--- config.mk ---
export PLATFORM = ihp-sg13g2
export DESIGN_NAME = load_store_unit
export DESIGN_NICKNAME = d
export VERILOG_FILES = /design/src/rtl/load_store_unit_pkg.sv /design/src/rtl/load_store_unit_lane_align.sv /design/src/rtl/load_store_unit.sv
export SDC_FILE = /design/constraint.sdc
export NUM_CORES = 1
export LEC_CHECK = 0
export ABC_AREA = 1
export BUFFER_PORTS_ARGS = -buffer_cell sg13g2_buf_2
export CORE_ASPECT_RATIO = 1.25
export CORE_MARGIN = 20
export CORE_UTILIZATION = 47
export DETAILED_ROUTE_END_ITERATION = 6
export HOLD_SLACK_MARGIN = 0.05
export PLACE_DENSITY = 0.83
export SLEW_MARGIN = 5
export SYNTH_ARGS = -nofsm -noshare
export SYNTH_HDL_FRONTEND = slang
export SYNTH_SLANG_ARGS = --single-unit
--- constraint.sdc ---
create_clock -name clk -period 1.1 [get_ports clk]
set_clock_uncertainty 0.15 [all_clocks]
set_input_delay 0.165 -clock clk [delete_from_list [all_inputs] [get_ports clk]]
set_output_delay 0.165 -clock clk [all_outputs]
set_load 0.005 [all_outputs]
--- src/rtl/load_store_unit_pkg.sv ---
// load_store_unit_pkg
// Shared definitions for the load/store unit: FSM state encodings, the
// STORE_*/LOAD_* encodings used by the main decoder, byte-enable constants,
// and small helpers that classify an access by size and alignment.
// No ports.

package load_store_unit_pkg;

    // FSM state encodings
    localparam logic [1:0] ST_IDLE = 2'd0;
    localparam logic [1:0] ST_REQ  = 2'd1;
    localparam logic [1:0] ST_RESP = 2'd2;
    localparam logic [1:0] ST_DONE = 2'd3;

    // Store width encodings from the decoder (2'b11 behaves as sw)
    localparam logic [1:0] STORE_SW = 2'b00;
    localparam logic [1:0] STORE_SH = 2'b01;
    localparam logic [1:0] STORE_SB = 2'b10;

    // Load type encodings from the decoder (3'b101..3'b111 behave as lw)
    localparam logic [2:0] LOAD_LB  = 3'b000;
    localparam logic [2:0] LOAD_LH  = 3'b001;
    localparam logic [2:0] LOAD_LW  = 3'b010;
    localparam logic [2:0] LOAD_LBU = 3'b011;
    localparam logic [2:0] LOAD_LHU = 3'b100;

    // Byte-enable patterns
    localparam logic [3:0] BE_WORD    = 4'b1111;
    localparam logic [3:0] BE_HALF_LO = 4'b0011;
    localparam logic [3:0] BE_HALF_HI = 4'b1100;
    localparam logic [3:0] BE_BYTE0   = 4'b0001;

    typedef enum logic [1:0] {
        SIZE_BYTE = 2'd0,
        SIZE_HALF = 2'd1,
        SIZE_WORD = 2'd2
    } access_size_e;

    function automatic access_size_e store_size(input logic [1:0] store);
        case (store)
            STORE_SW: return SIZE_WORD;
            STORE_SH: return SIZE_HALF;
            STORE_SB: return SIZE_BYTE;
            default:  return SIZE_WORD;
        endcase
    endfunction

    function automatic access_size_e load_size(input logic [2:0] load);
        case (load)
            LOAD_LB, LOAD_LBU: return SIZE_BYTE;
            LOAD_LH, LOAD_LHU: return SIZE_HALF;
            LOAD_LW:           return SIZE_WORD;
            default:           return SIZE_WORD;
        endcase
    endfunction

    function automatic logic load_unsigned(input logic [2:0] load);
        return (load == LOAD_LBU) || (load == LOAD_LHU);
    endfunction

    // Writes take priority when the decoder asserts both controls
    function automatic access_size_e access_size(input logic       we,
                                                 input logic [1:0] store,
                                                 input logic [2:0] load);
        return we ? store_size(store) : load_size(load);
    endfunction

    function automatic logic is_misaligned(input access_size_e size,
                                           input logic [1:0]   addr_lo);
        case (size)
            SIZE_HALF: return addr_lo[0];
            SIZE_WORD: return addr_lo != 2'b00;
            default:   return 1'b0;
        endcase
    endfunction

endpackage

--- src/rtl/load_store_unit_lane_align.sv ---
// load_store_unit_lane_align
// Purely combinational lane logic for the load/store unit: byte enables and
// lane-replicated write data for the bus request, and lane selection with
// sign/zero extension for returned read data.
// Ports:
//   we          in   1   access is a store
//   store       in   2   store width encoding
//   load        in   3   load type encoding
//   addr_lo     in   2   low byte-address bits of the access
//   wdata       in   32  raw store data (rs2)
//   rdata       in   32  raw bus read word
//   be          out  4   byte enables for the request
//   wdata_lanes out  32  store data replicated onto every lane
//   rdata_ext   out  32  selected and extended load result

module load_store_unit_lane_align
    import load_store_unit_pkg::*;
(
    input  logic        we,
    input  logic [1:0]  store,
    input  logic [2:0]  load,
    input  logic [1:0]  addr_lo,
    input  logic [31:0] wdata,
    input  logic [31:0] rdata,
    output logic [3:0]  be,
    output logic [31:0] wdata_lanes,
    output logic [31:0] rdata_ext
);

    access_size_e size;
    logic [7:0]   byte_sel;
    logic [15:0]  half_sel;
    logic         sign_ext;

    assign size     = access_size(we, store, load);
    assign byte_sel = rdata[{addr_lo, 3'b000} +: 8];
    // Halfwords look at addr[1] only, so an odd address picks its containing half
    assign half_sel = addr_lo[1] ? rdata[31:16] : rdata[15:0];
    assign sign_ext = !load_unsigned(load);

    // Word accesses ignore addr_lo entirely; narrower ones replicate data so
    // the memory only needs the byte enables to pick the right lane.
    always_comb begin
        be          = BE_WORD;
        wdata_lanes = wdata;
        case (size)
            SIZE_BYTE: begin
                be          = BE_BYTE0 << addr_lo;
                wdata_lanes = {4{wdata[7:0]}};
            end
            SIZE_HALF: begin
                be          = addr_lo[1] ? BE_HALF_HI : BE_HALF_LO;
                wdata_lanes = {2{wdata[15:0]}};
            end
            default: ;
        endcase
    end

    always_comb begin
        rdata_ext = rdata;
        case (load_size(load))
            SIZE_BYTE: rdata_ext = {{24{sign_ext & byte_sel[7]}}, byte_sel};
            SIZE_HALF: rdata_ext = {{16{sign_ext & half_sel[15]}}, half_sel};
            default:   rdata_ext = rdata;
        endcase
    end

endmodule

--- src/rtl/load_store_unit.sv ---
// load_store_unit
// Multi-cycle data-memory access stage. Accepts one decoded load or store
// from the core, runs a single valid/ready bus transaction for it, and pulses
// done when finished. ls_ready is high only while idle, which stalls the core.
// Optional build macro: LSU_MISALIGN_TRAP_EN -- when defined, misaligned
// halfword/word accesses finish immediately with fault=1 and never reach the bus.
// Parameters:
//   ADDR_W   byte-address width
//   TIMEOUT  cycles allowed in REQ or RESP before abort (0 disables)
// Ports:
//   clk, rst_n                 clock, async active-low reset
//   ls_valid/ls_ready          core handshake
//   mem_write, mem_read        decoded access controls
//   store, load                width/extension encodings
//   addr, wdata                ALU address and rs2 data
//   done, rdata_out, fault     completion pulse, load result, error flag
//   bus_valid/bus_ready        request handshake
//   bus_we, bus_addr, bus_be, bus_wdata  request payload
//   bus_rvalid, bus_rdata      read response

module load_store_unit
    import load_store_unit_pkg::*;
#(
    parameter int ADDR_W  = 32,
    parameter int TIMEOUT = 255
)(
    input  logic              clk,
    input  logic              rst_n,
    input  logic              ls_valid,
    output logic              ls_ready,
    input  logic              mem_write,
    input  logic              mem_read,
    input  logic [1:0]        store,
    input  logic [2:0]        load,
    input  logic [ADDR_W-1:0] addr,
    input  logic [31:0]       wdata,
    output logic              done,
    output logic [31:0]       rdata_out,
    output logic              fault,
    output logic              bus_valid,
    output logic              bus_we,
    output logic [ADDR_W-1:0] bus_addr,
    output logic [3:0]        bus_be,
    output logic [31:0]       bus_wdata,
    input  logic              bus_ready,
    input  logic              bus_rvalid,
    input  logic [31:0]       bus_rdata
);

    // Counter only has to reach TIMEOUT-1
    localparam int CNT_W = (TIMEOUT > 1) ? $clog2(TIMEOUT) : 1;
    localparam logic [CNT_W-1:0] CNT_LAST = CNT_W'((TIMEOUT > 0) ? TIMEOUT - 1 : 0);

    logic [1:0]        state_q;
    logic [CNT_W-1:0]  cnt_q;
    logic              we_q;
    logic [1:0]        store_q;
    logic [2:0]        load_q;
    logic [ADDR_W-1:0] addr_q;
    logic [31:0]       wdata_q;
    logic              fault_q;
    logic [31:0]       rdata_q;

    logic              accept;
    logic              in_req;
    logic              timeout_hit;
    logic [3:0]        lane_be;
    logic [31:0]       lane_wdata;
    logic [31:0]       lane_rdata;

    load_store_unit_lane_align u_lane_align (
        .we          (we_q),
        .store       (store_q),
        .load        (load_q),
        .addr_lo     (addr_q[1:0]),
        .wdata       (wdata_q),
        .rdata       (bus_rdata),
        .be          (lane_be),
        .wdata_lanes (lane_wdata),
        .rdata_ext   (lane_rdata)
    );

    assign ls_ready = (state_q == ST_IDLE);
    assign accept   = ls_valid & ls_ready & (mem_read | mem_write);
    assign in_req   = (state_q == ST_REQ);

    // The counter starts at 0 in the first cycle of REQ/RESP, so the cycle
    // holding CNT_LAST is the TIMEOUT-th cycle spent waiting.
    assign timeout_hit = (TIMEOUT != 0) && (cnt_q == CNT_LAST);

`ifdef LSU_MISALIGN_TRAP_EN
    logic misalign_trap;
    assign misalign_trap = is_misaligned(access_size(mem_write, store, load), addr[1:0]);
`endif

    // Bus outputs decode straight from state so an async reset drops
    // bus_valid at once; payload is zero whenever no request is live.
    assign bus_valid = in_req;
    assign bus_we    = in_req & we_q;
    assign bus_addr  = in_req ? {addr_q[ADDR_W-1:2], 2'b00} : '0;
    assign bus_be    = in_req ? lane_be : 4'b0000;
    assign bus_wdata = (in_req & we_q) ? lane_wdata : 32'd0;

    assign done      = (state_q == ST_DONE);
    assign fault     = done & fault_q;
    assign rdata_out = rdata_q;

    // Main FSM plus the operation latches. rdata_q is cleared on accept so a
    // store or aborted access reports zero, and otherwise holds the last load.
    always_ff @(posedge clk or negedge rst_n) begin
        if (!rst_n) begin
            state_q <= ST_IDLE;
            cnt_q   <= '0;
            we_q    <= 1'b0;
            store_q <= STORE_SW;
            load_q  <= LOAD_LB;
            addr_q  <= '0;
            wdata_q <= 32'd0;
            fault_q <= 1'b0;
            rdata_q <= 32'd0;
        end else begin
            case (state_q)
                ST_IDLE: begin
                    if (accept) begin
                        we_q    <= mem_write;
                        store_q <= store;
                        load_q  <= load;
                        addr_q  <= addr;
                        wdata_q <= wdata;
                        rdata_q <= 32'd0;
                        cnt_q   <= '0;
`ifdef LSU_MISALIGN_TRAP_EN
                        fault_q <= misalign_trap;
                        state_q <= misalign_trap ? ST_DONE : ST_REQ;
`else
                        fault_q <= 1'b0;
                        state_q <= ST_REQ;
`endif
                    end
                end
                ST_REQ: begin
                    if (bus_ready) begin
                        cnt_q   <= '0;
                        state_q <= we_q ? ST_DONE : ST_RESP;
                    end else if (timeout_hit) begin
                        fault_q <= 1'b1;
                        state_q <= ST_DONE;
                    end else begin
                        cnt_q <= cnt_q + CNT_W'(1);
                    end
                end
                ST_RESP: begin
                    if (bus_rvalid) begin
                        rdata_q <= lane_rdata;
                        state_q <= ST_DONE;
                    end else if (timeout_hit) begin
                        fault_q <= 1'b1;
                        state_q <= ST_DONE;
                    end else begin
                        cnt_q <= cnt_q + CNT_W'(1);
                    end
                end
                default: begin
                    state_q <= ST_IDLE;
                end
            endcase
        end
    end

endmodule

==> flow_metrics.tcl, run 1 <==
set metrics [dict create \
    crit_top_cell "nand2_2" \
    critPathKind "reg -> out" \
    fmax_mhz 541 \
    dr.pass1.iters 5 \
    setup_viol 184 \
    place_area_um2 14000 \
    insertion_delay_ps 370 \
    tns_ps -71250 \
    dpl.hpwl_um 22100 \
    total_power_mw 27.6 \
    synth_comb_area_leader "simple AND/OR/NAND/NOR gates" \
    critical_path.reg2reg.endpoint "rdata_out[6]$_DFFE_PN0P_" \
    p_int_mw 18.8 \
    grt_pass1_vias 7308 \
    synthTopCellsByArea "dfrbpq_1 52%, mux2_1 11%, nand2_1 9.9%" \
    yosysMostFrequentCell "nand2_1" \
    hold_depth 5 \
    drv_fanout 1 \
    cp_slowest_stage_delay_ps 210 \
    grt_pass1_wl_um 60300 \
    clock_path_buffers 3 \
    timing.rr.start "load_q[0]$_DFFE_PN0P_" \
    status "finished with violations" \
    io_pins 213 \
    antenna_left 0 \
    vdd_drop_max_mv 19.9 \
    yosysSeqAreaShare_pct 52.3 \
    start_kind "flop" \
    fillers 429 \
    wirelength_um 50500 \
    critPathMaxFanout 8 \
    ys_ff_latch 113 \
    core.rowCount 43 \
    power_density_nw_per_um2 1400 \
    dp_slack_ps -200 \
    drc 0 \
    power.sequential.fraction_pct 33.3 \
    grt_use_total_pct 15.2 \
    synth_xor_area_share_pct 0 \
    r2r_cells 20 \
    utilization_pct 90.5 \
    end_kind "output port" \
    violations "fanout limit, setup timing" \
    syn_avg_cell_area_um2 16.5 \
    design.core.area_um2 21800 \
    yosys.cell_types.count 25 \
    die_h_um 208 \
    portBuffers 210 \
    drv_slew 0 \
    cts_max_level 5 \
    slowest_stage "dfrbpq_2" \
    cts_made_buffers 49 \
    drv_cap 0 \
    crit_chain "inv_4 -> nor2_2 -> nor2_2 -> nand2_2 -> nand2_2 -> buf_2 -> buf_8 -> inv_8 -> buf_8 -> nand2_2 -> o21ai_1 -> buf_2" \
    final_area_um2 19700 \
    placed_cells 973 \
    worstPathArrival_ps 1530 \
    finalHoldViolations 0 \
    switching_share_pct 32.0 \
    grt_start_max_net_pins 17 \
    fp.dieArea_um2 36200 \
    hold_class "in -> reg" \
    cts_sinks 113 \
    synth_largest_area_cell "dfrbpq_1" \
    cts-root-buf "buf_8" \
    fin_cells 1197 \
    r2r_slack_ps -690 \
    crit_required_ps 780 \
    comb_power_share_pct 43.5 \
    synthMuxAreaShare_pct 10.8 \
    viasPerCell 6.83 \
    setup_slack_ps -748 \
    yosys_warnings 1 \
    min-delay-start "bus_rdata[15]" \
    synth-simple-area-share_pct 21.6 \
    cts_tree "done" \
    synth_area_um2 10600 \
    nNetsFinal 1292 \
    max_slew_margin_pct 90.5 \
    netlist_instances 643 \
    ys.flop_type "dfrbpq_1" \
    p_switching_mw 8.84 \
    tap_cells 0 \
    hold_ws_ps 96.0 \
    worst_pin_slew_ps 237 \
    antennaDiodeCount 0 \
    areaGrowthSynthToFinish_pct 85.9 \
    synth_common_cells "144 x nand2_1, 113 x dfrbpq_1, 63 x a21oi_1, 63 x mux2_1, 47 x nor2b_1" \
    antenna_found_initial 0 \
    gr-total-overflow 0 \
    die_w_um 174 \
    initial_core_util_pct 48.7 \
    rsz0062_at_grt "true" \
    min_period_ps 1850 \
    holdPathEnd "rdata_out[15]$_DFFE_PN0P_" \
    synth_compound_area_share_pct 9.41 \
    synth_top_area_share_pct 52.3 \
    pwr-share-clk_pct 23.2 \
    clk_pin_slew_ps 30 \
    crit_buf_inv 6 \
    leakage_nw 427 \
    routedWlPerCell_um 42.2 \
    drive_gt1_share_pct 47.8 \
    vias 8175 \
    drtIter0Drc 854 \
    gp_congestion 0.638 \
    period_share_pct 168 \
    critical_path.top_delay_family "buffers and inverters" \
]
-- flip-flops by register name (all words and copies together) (netlist names) --
| signal | count |
|---|---|
| addr_q | 32 |
| cnt_q | 8 |
| fault_q | 1 |
| load_q | 3 |
| rdata_out | 32 |
| state_q | 2 |
| store_q | 2 |
| wdata_q | 32 |
| we_q | 1 |
-- tightest hold or removal path, cell delays in order --
cell and delay, ps:
buf_2 70, buf_1 70, a22oi_1 90, a21oi_2 80, nand2b_1 70
-- cell families after synthesis --
| family | after synthesis |
|---|---|
| DFF | 113 |
| AOI/OAI and AO/OA | 105 |
| other | 1 |
| muxes | 63 |
| buffers and inverters | 80 |
| and+or+nand+nor | 281 |
-- area by class of cell --
class / instances / area (um^2) / area share (%)
Tie cell: 2 / 14.5 / 0.0737
Clock inverter: 15 / 81.6 / 0.415
Clock buffer: 49 / 1500 / 7.64
Inverter: 43 / 303 / 1.54
Multi-Input combinational cell: 449 / 5070 / 25.7
Sequential cell: 113 / 5550 / 28.2
Timing Repair Buffer: 526 / 7180 / 36.4
-- cells in the final DEF, fill, tap and decap left out, types with 38 or more instances in the layout --
cell / n
buf_2: 241
inv_1: 44
nand2_2: 47
dfrbpq_1: 106
buf_1: 87
buf_16: 41
mux2_1: 63
nand2_1: 108
nor2b_2: 38
buf_8: 91
dlygate4sd3_1: 103
a21oi_2: 49
-- how the worst max path moves through the flow --
stage / start / end / cells after the start
after floorplan: load_q[0]$_DFFE_PN0P_ / bus_wdata[10] / 10
after global placement: bus_rdata[7] / rdata_out[14]$_DFFE_PN0P_ / 8
after detailed placement: load_q[0]$_DFFE_PN0P_ / bus_wdata[12] / 10
after CTS: load_q[0]$_DFFE_PN0P_ / bus_wdata[27] / 11
after global routing: load_q[0]$_DFFE_PN0P_ / bus_wdata[24] / 10
final: load_q[0]$_DFFE_PN0P_ / bus_wdata[19] / 12
-- power groups by stage --
stage	combinational [mW]	clock [mW]	sequential (mW)
floorplan	3.97	0	8.65
global placement	6.97	0	8.86
detailed placement	7.14	0	8.88
CTS	8.81	6.10	8.90
global route	12.5	6.59	9.29
finish	12.0	6.41	9.20
-- timing repair --
| action | CTS | global route |
|---|---|---|
| hold endpoints to repair | 124 | 0 |
| hold buffers | 103 | 0 |
| endpoints found under the setup margin | 178 | 182 |
| resized for setup | 118 | 194 |
| setup buffers | 55 | 54 |
| pin swaps | 34 | 37 |
-- routing by layer --
metal	up-vias	wire length, um	track usage (%)
Metal1	3305	-	-
Metal2	3952	23500	41.2
Metal3	902	18700	20.3
Metal4	16	8190	2.62
Metal5	-	140	0
(Power assumes the default switching activity.)
==> run 2: changes to the inputs <==
- CORE_MARGIN: 20 -> 25
- SLEW_MARGIN: 5 -> 20
==> flow_metrics.tcl, run 2 (synthesis results as in run 1) <==
set metrics [dict create \
    final_area_um2 19800 \
    violations "fanout limit, setup timing" \
    fillers 469 \
    cts_tree "done" \
    gp_congestion 0.596 \
    grt_pass1_wl_um 63300 \
    cts_made_buffers 49 \
    drv_slew 0 \
    dr.pass1.iters 5 \
    hold_class "in -> reg" \
    grt_pass1_vias 7474 \
    clk_pin_slew_ps 30 \
    portBuffers 210 \
    insertion_delay_ps 370 \
    vias 8196 \
    nNetsFinal 1294 \
    clock_path_buffers 3 \
    drv_cap 0 \
    gr-total-overflow 0 \
    core.rowCount 44 \
    period_share_pct 175 \
    cts_sinks 113 \
    cts_max_level 5 \
    critPathMaxFanout 5 \
    areaGrowthSynthToFinish_pct 86.5 \
    max_slew_margin_pct 89.5 \
    design.core.area_um2 22200 \
    rsz0062_at_grt "true" \
    crit_required_ps 780 \
    grt_start_max_net_pins 17 \
    leakage_nw 449 \
    critical_path.reg2reg.endpoint "store_q[1]$_DFFE_PN0P_" \
    viasPerCell 6.84 \
    antenna_found_initial 0 \
    tap_cells 0 \
    drc 0 \
    die_h_um 218 \
    grt_use_total_pct 14.6 \
    antenna_left 0 \
    routedWlPerCell_um 44.1 \
    min_period_ps 1930 \
    end_kind "output port" \
    power_density_nw_per_um2 1430 \
    critPathKind "reg -> out" \
    io_pins 213 \
    status "finished with violations" \
    dpl.hpwl_um 23000 \
    layout_common_cells "232 x buf_2, 104 x nand2_1, 103 x dlygate4sd3_1, 103 x buf_1, 101 x dfrbpq_1" \
    drive_gt1_share_pct 46.9 \
    worst_pin_slew_ps 263 \
    r2r_cells 19 \
    crit_end "bus_wdata[29]" \
    worstPathArrival_ps 1610 \
    setup_viol 184 \
    antennaDiodeCount 0 \
    tns_ps -67850 \
    finalHoldViolations 0 \
    initial_core_util_pct 47.7 \
    layout_commonest_cell "buf_2" \
    regArea_um2 5560 \
    crit_start "load_q[0]$_DFFE_PN0P_" \
    timing.rr.start "store_q[1]$_DFFE_PN0P_" \
    vdd_drop_max_mv 17.9 \
    cts-root-buf "buf_8" \
    r2r_slack_ps -740 \
    fmax_mhz 518 \
    drtIter0Drc 995 \
    start_kind "flop" \
    fp.dieArea_um2 40100 \
    multi_input_area_um2 5050 \
    setup_slack_ps -829 \
    hold_ws_ps 72.4 \
    die_w_um 184 \
    place_area_um2 14000 \
    wirelength_um 52900 \
    drv_fanout 1 \
]
[run 2: critical path, stage by stage (launching register included)]
cell,delay (ps)
dfrbpq_2,230
inv_4,40
nor2_2,100
nor2_2,90
nand2_1,60
nand2_2,90
nor2_2,160
buf_4,160
nand2_2,90
a21oi_2,100
buf_2,110
[run 2: how the worst min path moves through the flow]
stage                     cells after the start                         to                       from
final                                         6  rdata_out[23]$_DFFE_PN0P_              bus_rdata[23]
after global placement                        2  rdata_out[18]$_DFFE_PN0P_  rdata_out[18]$_DFFE_PN0P_
after detailed placement                      2  rdata_out[21]$_DFFE_PN0P_  rdata_out[21]$_DFFE_PN0P_
after floorplan                               0      addr_q[0]$_DFFE_PN0P_                      rst_n
after CTS                                     6  rdata_out[23]$_DFFE_PN0P_              bus_rdata[23]
after global routing                          6  rdata_out[23]$_DFFE_PN0P_              bus_rdata[23]
[run 2: metal layers]
metal   vias to the layer above  routed length, um  GRT usage (%)
Metal1                     3307                  -              -
Metal2                     3984              23500           36.5
Metal3                      872              21500           21.5
Metal4                       33               7670           2.17
Metal5                        -                191              0
[run 2: power by group]
| part | switching, mW | internal, mW | total (mW) |
|---|---|---|---|
| Sequential | 1.17 | 8.15 | 9.32 |
| Clock | 2.10 | 4.35 | 6.45 |
| Combinational | 5.95 | 6.51 | 12.5 |
| Total | 9.22 | 19.0 | 28.2 |
[run 2: metrics by stage]
| step | worst slack, ps | utilization [%] | total power [mW] | instances |
|---|---|---|---|---|
| floorplan | -110 | - | 12.6 | 644 |
| global placement | -189 | 62.8 | 16.0 | 968 |
| detailed placement | -242 | 62.9 | 16.2 | 970 |
| CTS | -630 | 83.7 | 24.5 | 1167 |
| global route | -927 | 89.0 | 28.9 | 1199 |
| finish | -829 | 89.0 | 28.2 | 1199 |
[run 2: cell type report]
cell class / instances / share of cell area [%]
Clock inverter: 15 / 0.413
Timing Repair Buffer: 528 / 36.6
Tie cell: 2 / 0.0734
Multi-Input combinational cell: 449 / 25.5
Sequential cell: 113 / 28.1
Inverter: 43 / 1.63
Clock buffer: 49 / 7.61
[run 2: what timing repair did]
action | in CTS | in global routing
hold buffers | 103 | 0
gates resized for setup | 161 | 152
endpoints found under the hold margin | 114 | 0
gates cloned | 0 | 0
setup buffers | 51 | 46
pin swaps | 24 | 29
endpoints found under the setup margin | 182 | 199
==> run 3: changes to the inputs <==
--- a/config.mk
+++ b/config.mk
@@ -11,6 +11,6 @@
 export CORE_MARGIN = 25
-export CORE_UTILIZATION = 47
+export CORE_UTILIZATION = 51
 export DETAILED_ROUTE_END_ITERATION = 6
 export HOLD_SLACK_MARGIN = 0.05
-export PLACE_DENSITY = 0.83
+export PLACE_DENSITY = 0.86
 export SLEW_MARGIN = 20
==> constraint.sdc (replaced) <==
create_clock -name clk -period 2.3 [get_ports clk]
set_clock_uncertainty 0.15 [all_clocks]
set_input_delay 0.23 -clock clk [delete_from_list [all_inputs] [get_ports clk]]
set_output_delay 0.23 -clock clk [all_outputs]
set_load 0.005 [all_outputs]
==> flow_metrics.tcl, run 3 (synthesis results as in run 1) <==
set metrics [dict create \
    status "finished with violations" \
    violations "fanout limit" \
    crit_required_ps 1920 \
    portBuffers 210 \
    crit_chain "inv_2 -> nor2_2 -> inv_4 -> nor2_2 -> inv_2 -> buf_1 -> nor2b_1 -> nand2_1 -> o21ai_1 -> buf_2" \
    holdPathEnd "rdata_out[13]$_DFFE_PN0P_" \
    tns_ps 0 \
    cts_sinks 113 \
    drv_fanout 1 \
    cp_slowest_stage_delay_ps 220 \
    fmax_mhz 465 \
    antennaDiodeCount 0 \
    start_kind "flop" \
    comb_power_share_pct 30.9 \
    viasPerCell 6.38 \
    grt_use_total_pct 13.0 \
    design.core.area_um2 20300 \
    initial_core_util_pct 52.1 \
    fp.dieArea_um2 37800 \
    grt_util_metal4_pct 1.75 \
    metal3_usage_pct 19.7 \
    slowest_stage "nor2b_1" \
    clock_path_buffers 3 \
    drc 0 \
    drv_slew 0 \
    cts_tree "done" \
    core.rowCount 42 \
    grt_pass1_vias 6511 \
    rsz0062_at_grt "false" \
    dp_slack_ps 564 \
    critPathKind "reg -> out" \
    areaGrowthSynthToFinish_pct 48.4 \
    worstPathArrival_ps 1770 \
    antenna_left 0 \
    clk_pin_slew_ps 20 \
    critical_path.top_delay_family "simple AND/OR/NAND/NOR gates" \
    leakage_nw 468 \
    crit_buf_inv 5 \
    min-delay-start "bus_rdata[13]" \
    setup_viol 0 \
    grt_pass1_wl_um 53200 \
    metal4WireLength_um 3310 \
    cts_max_level 5 \
    end_kind "output port" \
    use_metal2_pct 32.0 \
    tap_cells 0 \
    antenna_found_initial 0 \
    switching_share_pct 29.7 \
    drv_cap 0 \
    worst_pin_slew_ps 460 \
    wl_metal3_um 16300 \
    gr-total-overflow 0 \
    io_pins 213 \
    dpl.hpwl_um 22000 \
    min_period_ps 2150 \
    hold_depth 4 \
    critical_path.reg2reg.endpoint "addr_q[7]$_DFFE_PN0P_" \
    die_h_um 211 \
    cts-root-buf "buf_8" \
    insertion_delay_ps 360 \
    wirelength_um 36800 \
    grt_start_max_net_pins 17 \
    wl_metal2_um 17200 \
    nNetsFinal 1132 \
    p_switching_mw 3.13 \
    timing.rr.start "state_q[1]$_DFFE_PN0P_" \
    gp_congestion 0.621 \
    finalHoldViolations 0 \
    power.sequential.fraction_pct 41.0 \
    fillers 701 \
    vias 6619 \
    cts_made_buffers 49 \
    r2r_slack_ps 370 \
    die_w_um 179 \
    pwr-share-clk_pct 28.2 \
    critPathMaxFanout 8 \
    dr.pass1.iters 6 \
    p_int_mw 7.42 \
    drive_gt1_share_pct 28.4 \
    power_density_nw_per_um2 671 \
    cts_setup_buffers 0 \
    drtIter0Drc 685 \
    layout_commonest_cell "buf_2" \
    crit_cells 10 \
    max_slew_margin_pct 81.7 \
    routedWlPerCell_um 35.5 \
    vdd_drop_max_mv 34.1 \
    setup_slack_ps 150 \
    top_usage_layer "Metal2" \
    layout_common_cells "214 x buf_2, 144 x nand2_1, 113 x dfrbpq_1" \
    r2r_cells 6 \
    period_share_pct 93.5 \
    hold_class "in -> reg" \
]
-- run 3: tightest hold or removal path, delay by kind of cell --
kind | cells | cell delay (ps)
AOI/OAI and AO/OA | 2 | 170
buffers and inverters | 1 | 60
and+or+nand+nor | 1 | 80
-- run 3: layout make-up --
class	instances	area, um^2	share of cell area, %
Timing Repair Buffer	366	3890	24.7
Sequential cell	113	5540	35.2
Multi-Input combinational cell	449	4430	28.2
Clock inverter	15	81.6	0.519
Inverter	43	263	1.67
Tie cell	2	14.5	0.0923
Clock buffer	49	1500	9.57
-- run 3: timing repair --
item                                    in CTS  in global routing
endpoints found under the hold margin       94                  0
gates resized for setup                      0                  2
hold buffers                                93                  0
endpoints found under the setup margin       0                 10
-- run 3: layer usage --
metal,share of wire [%],vias up
Metal5,0.18,-
Metal4,9.0,11
Metal3,44,501
Metal2,47,3129
Metal1,-,2978
-- run 3: power by group through the flow --
stage	Combinational (mW)	Sequential, mW	Clock (mW)
6_report	3.25	4.32	2.97
3_5_place_dp	2.87	4.23	0
4_1_cts	3.04	4.26	2.92
3_3_place_gp	2.81	4.23	0
5_1_grt	3.50	4.37	3.07
2_1_floorplan	1.82	4.13	0
-- run 3: worst max path at each step --
stage	startpoint	end	slack, ps
2_1_floorplan	load_q[0]$_DFFE_PN0P_	bus_wdata[10]	1020
3_3_place_gp	load_q[0]$_DFFE_PN0P_	bus_wdata[13]	620
3_5_place_dp	load_q[0]$_DFFE_PN0P_	bus_wdata[14]	560
4_1_cts	load_q[0]$_DFFE_PN0P_	bus_wdata[15]	90
5_1_grt	load_q[0]$_DFFE_PN0P_	bus_wdata[24]	20
6_report	state_q[0]$_DFFE_PN0P_	bus_wdata[20]	150
-- run 3: through the flow --
step	total power, mW	hold WS, ps	utilization (%)	std cells	area, um^2
final	10.5	70.9	77.3	1037	15700
after global placement	7.04	129	62.0	880	12600
after global routing	10.9	56.4	77.3	1037	15700
after CTS	10.2	50.6	77.2	1037	15700
after floorplan	5.95	117	-	644	10600
after detailed placement	7.10	134	62.0	880	12600
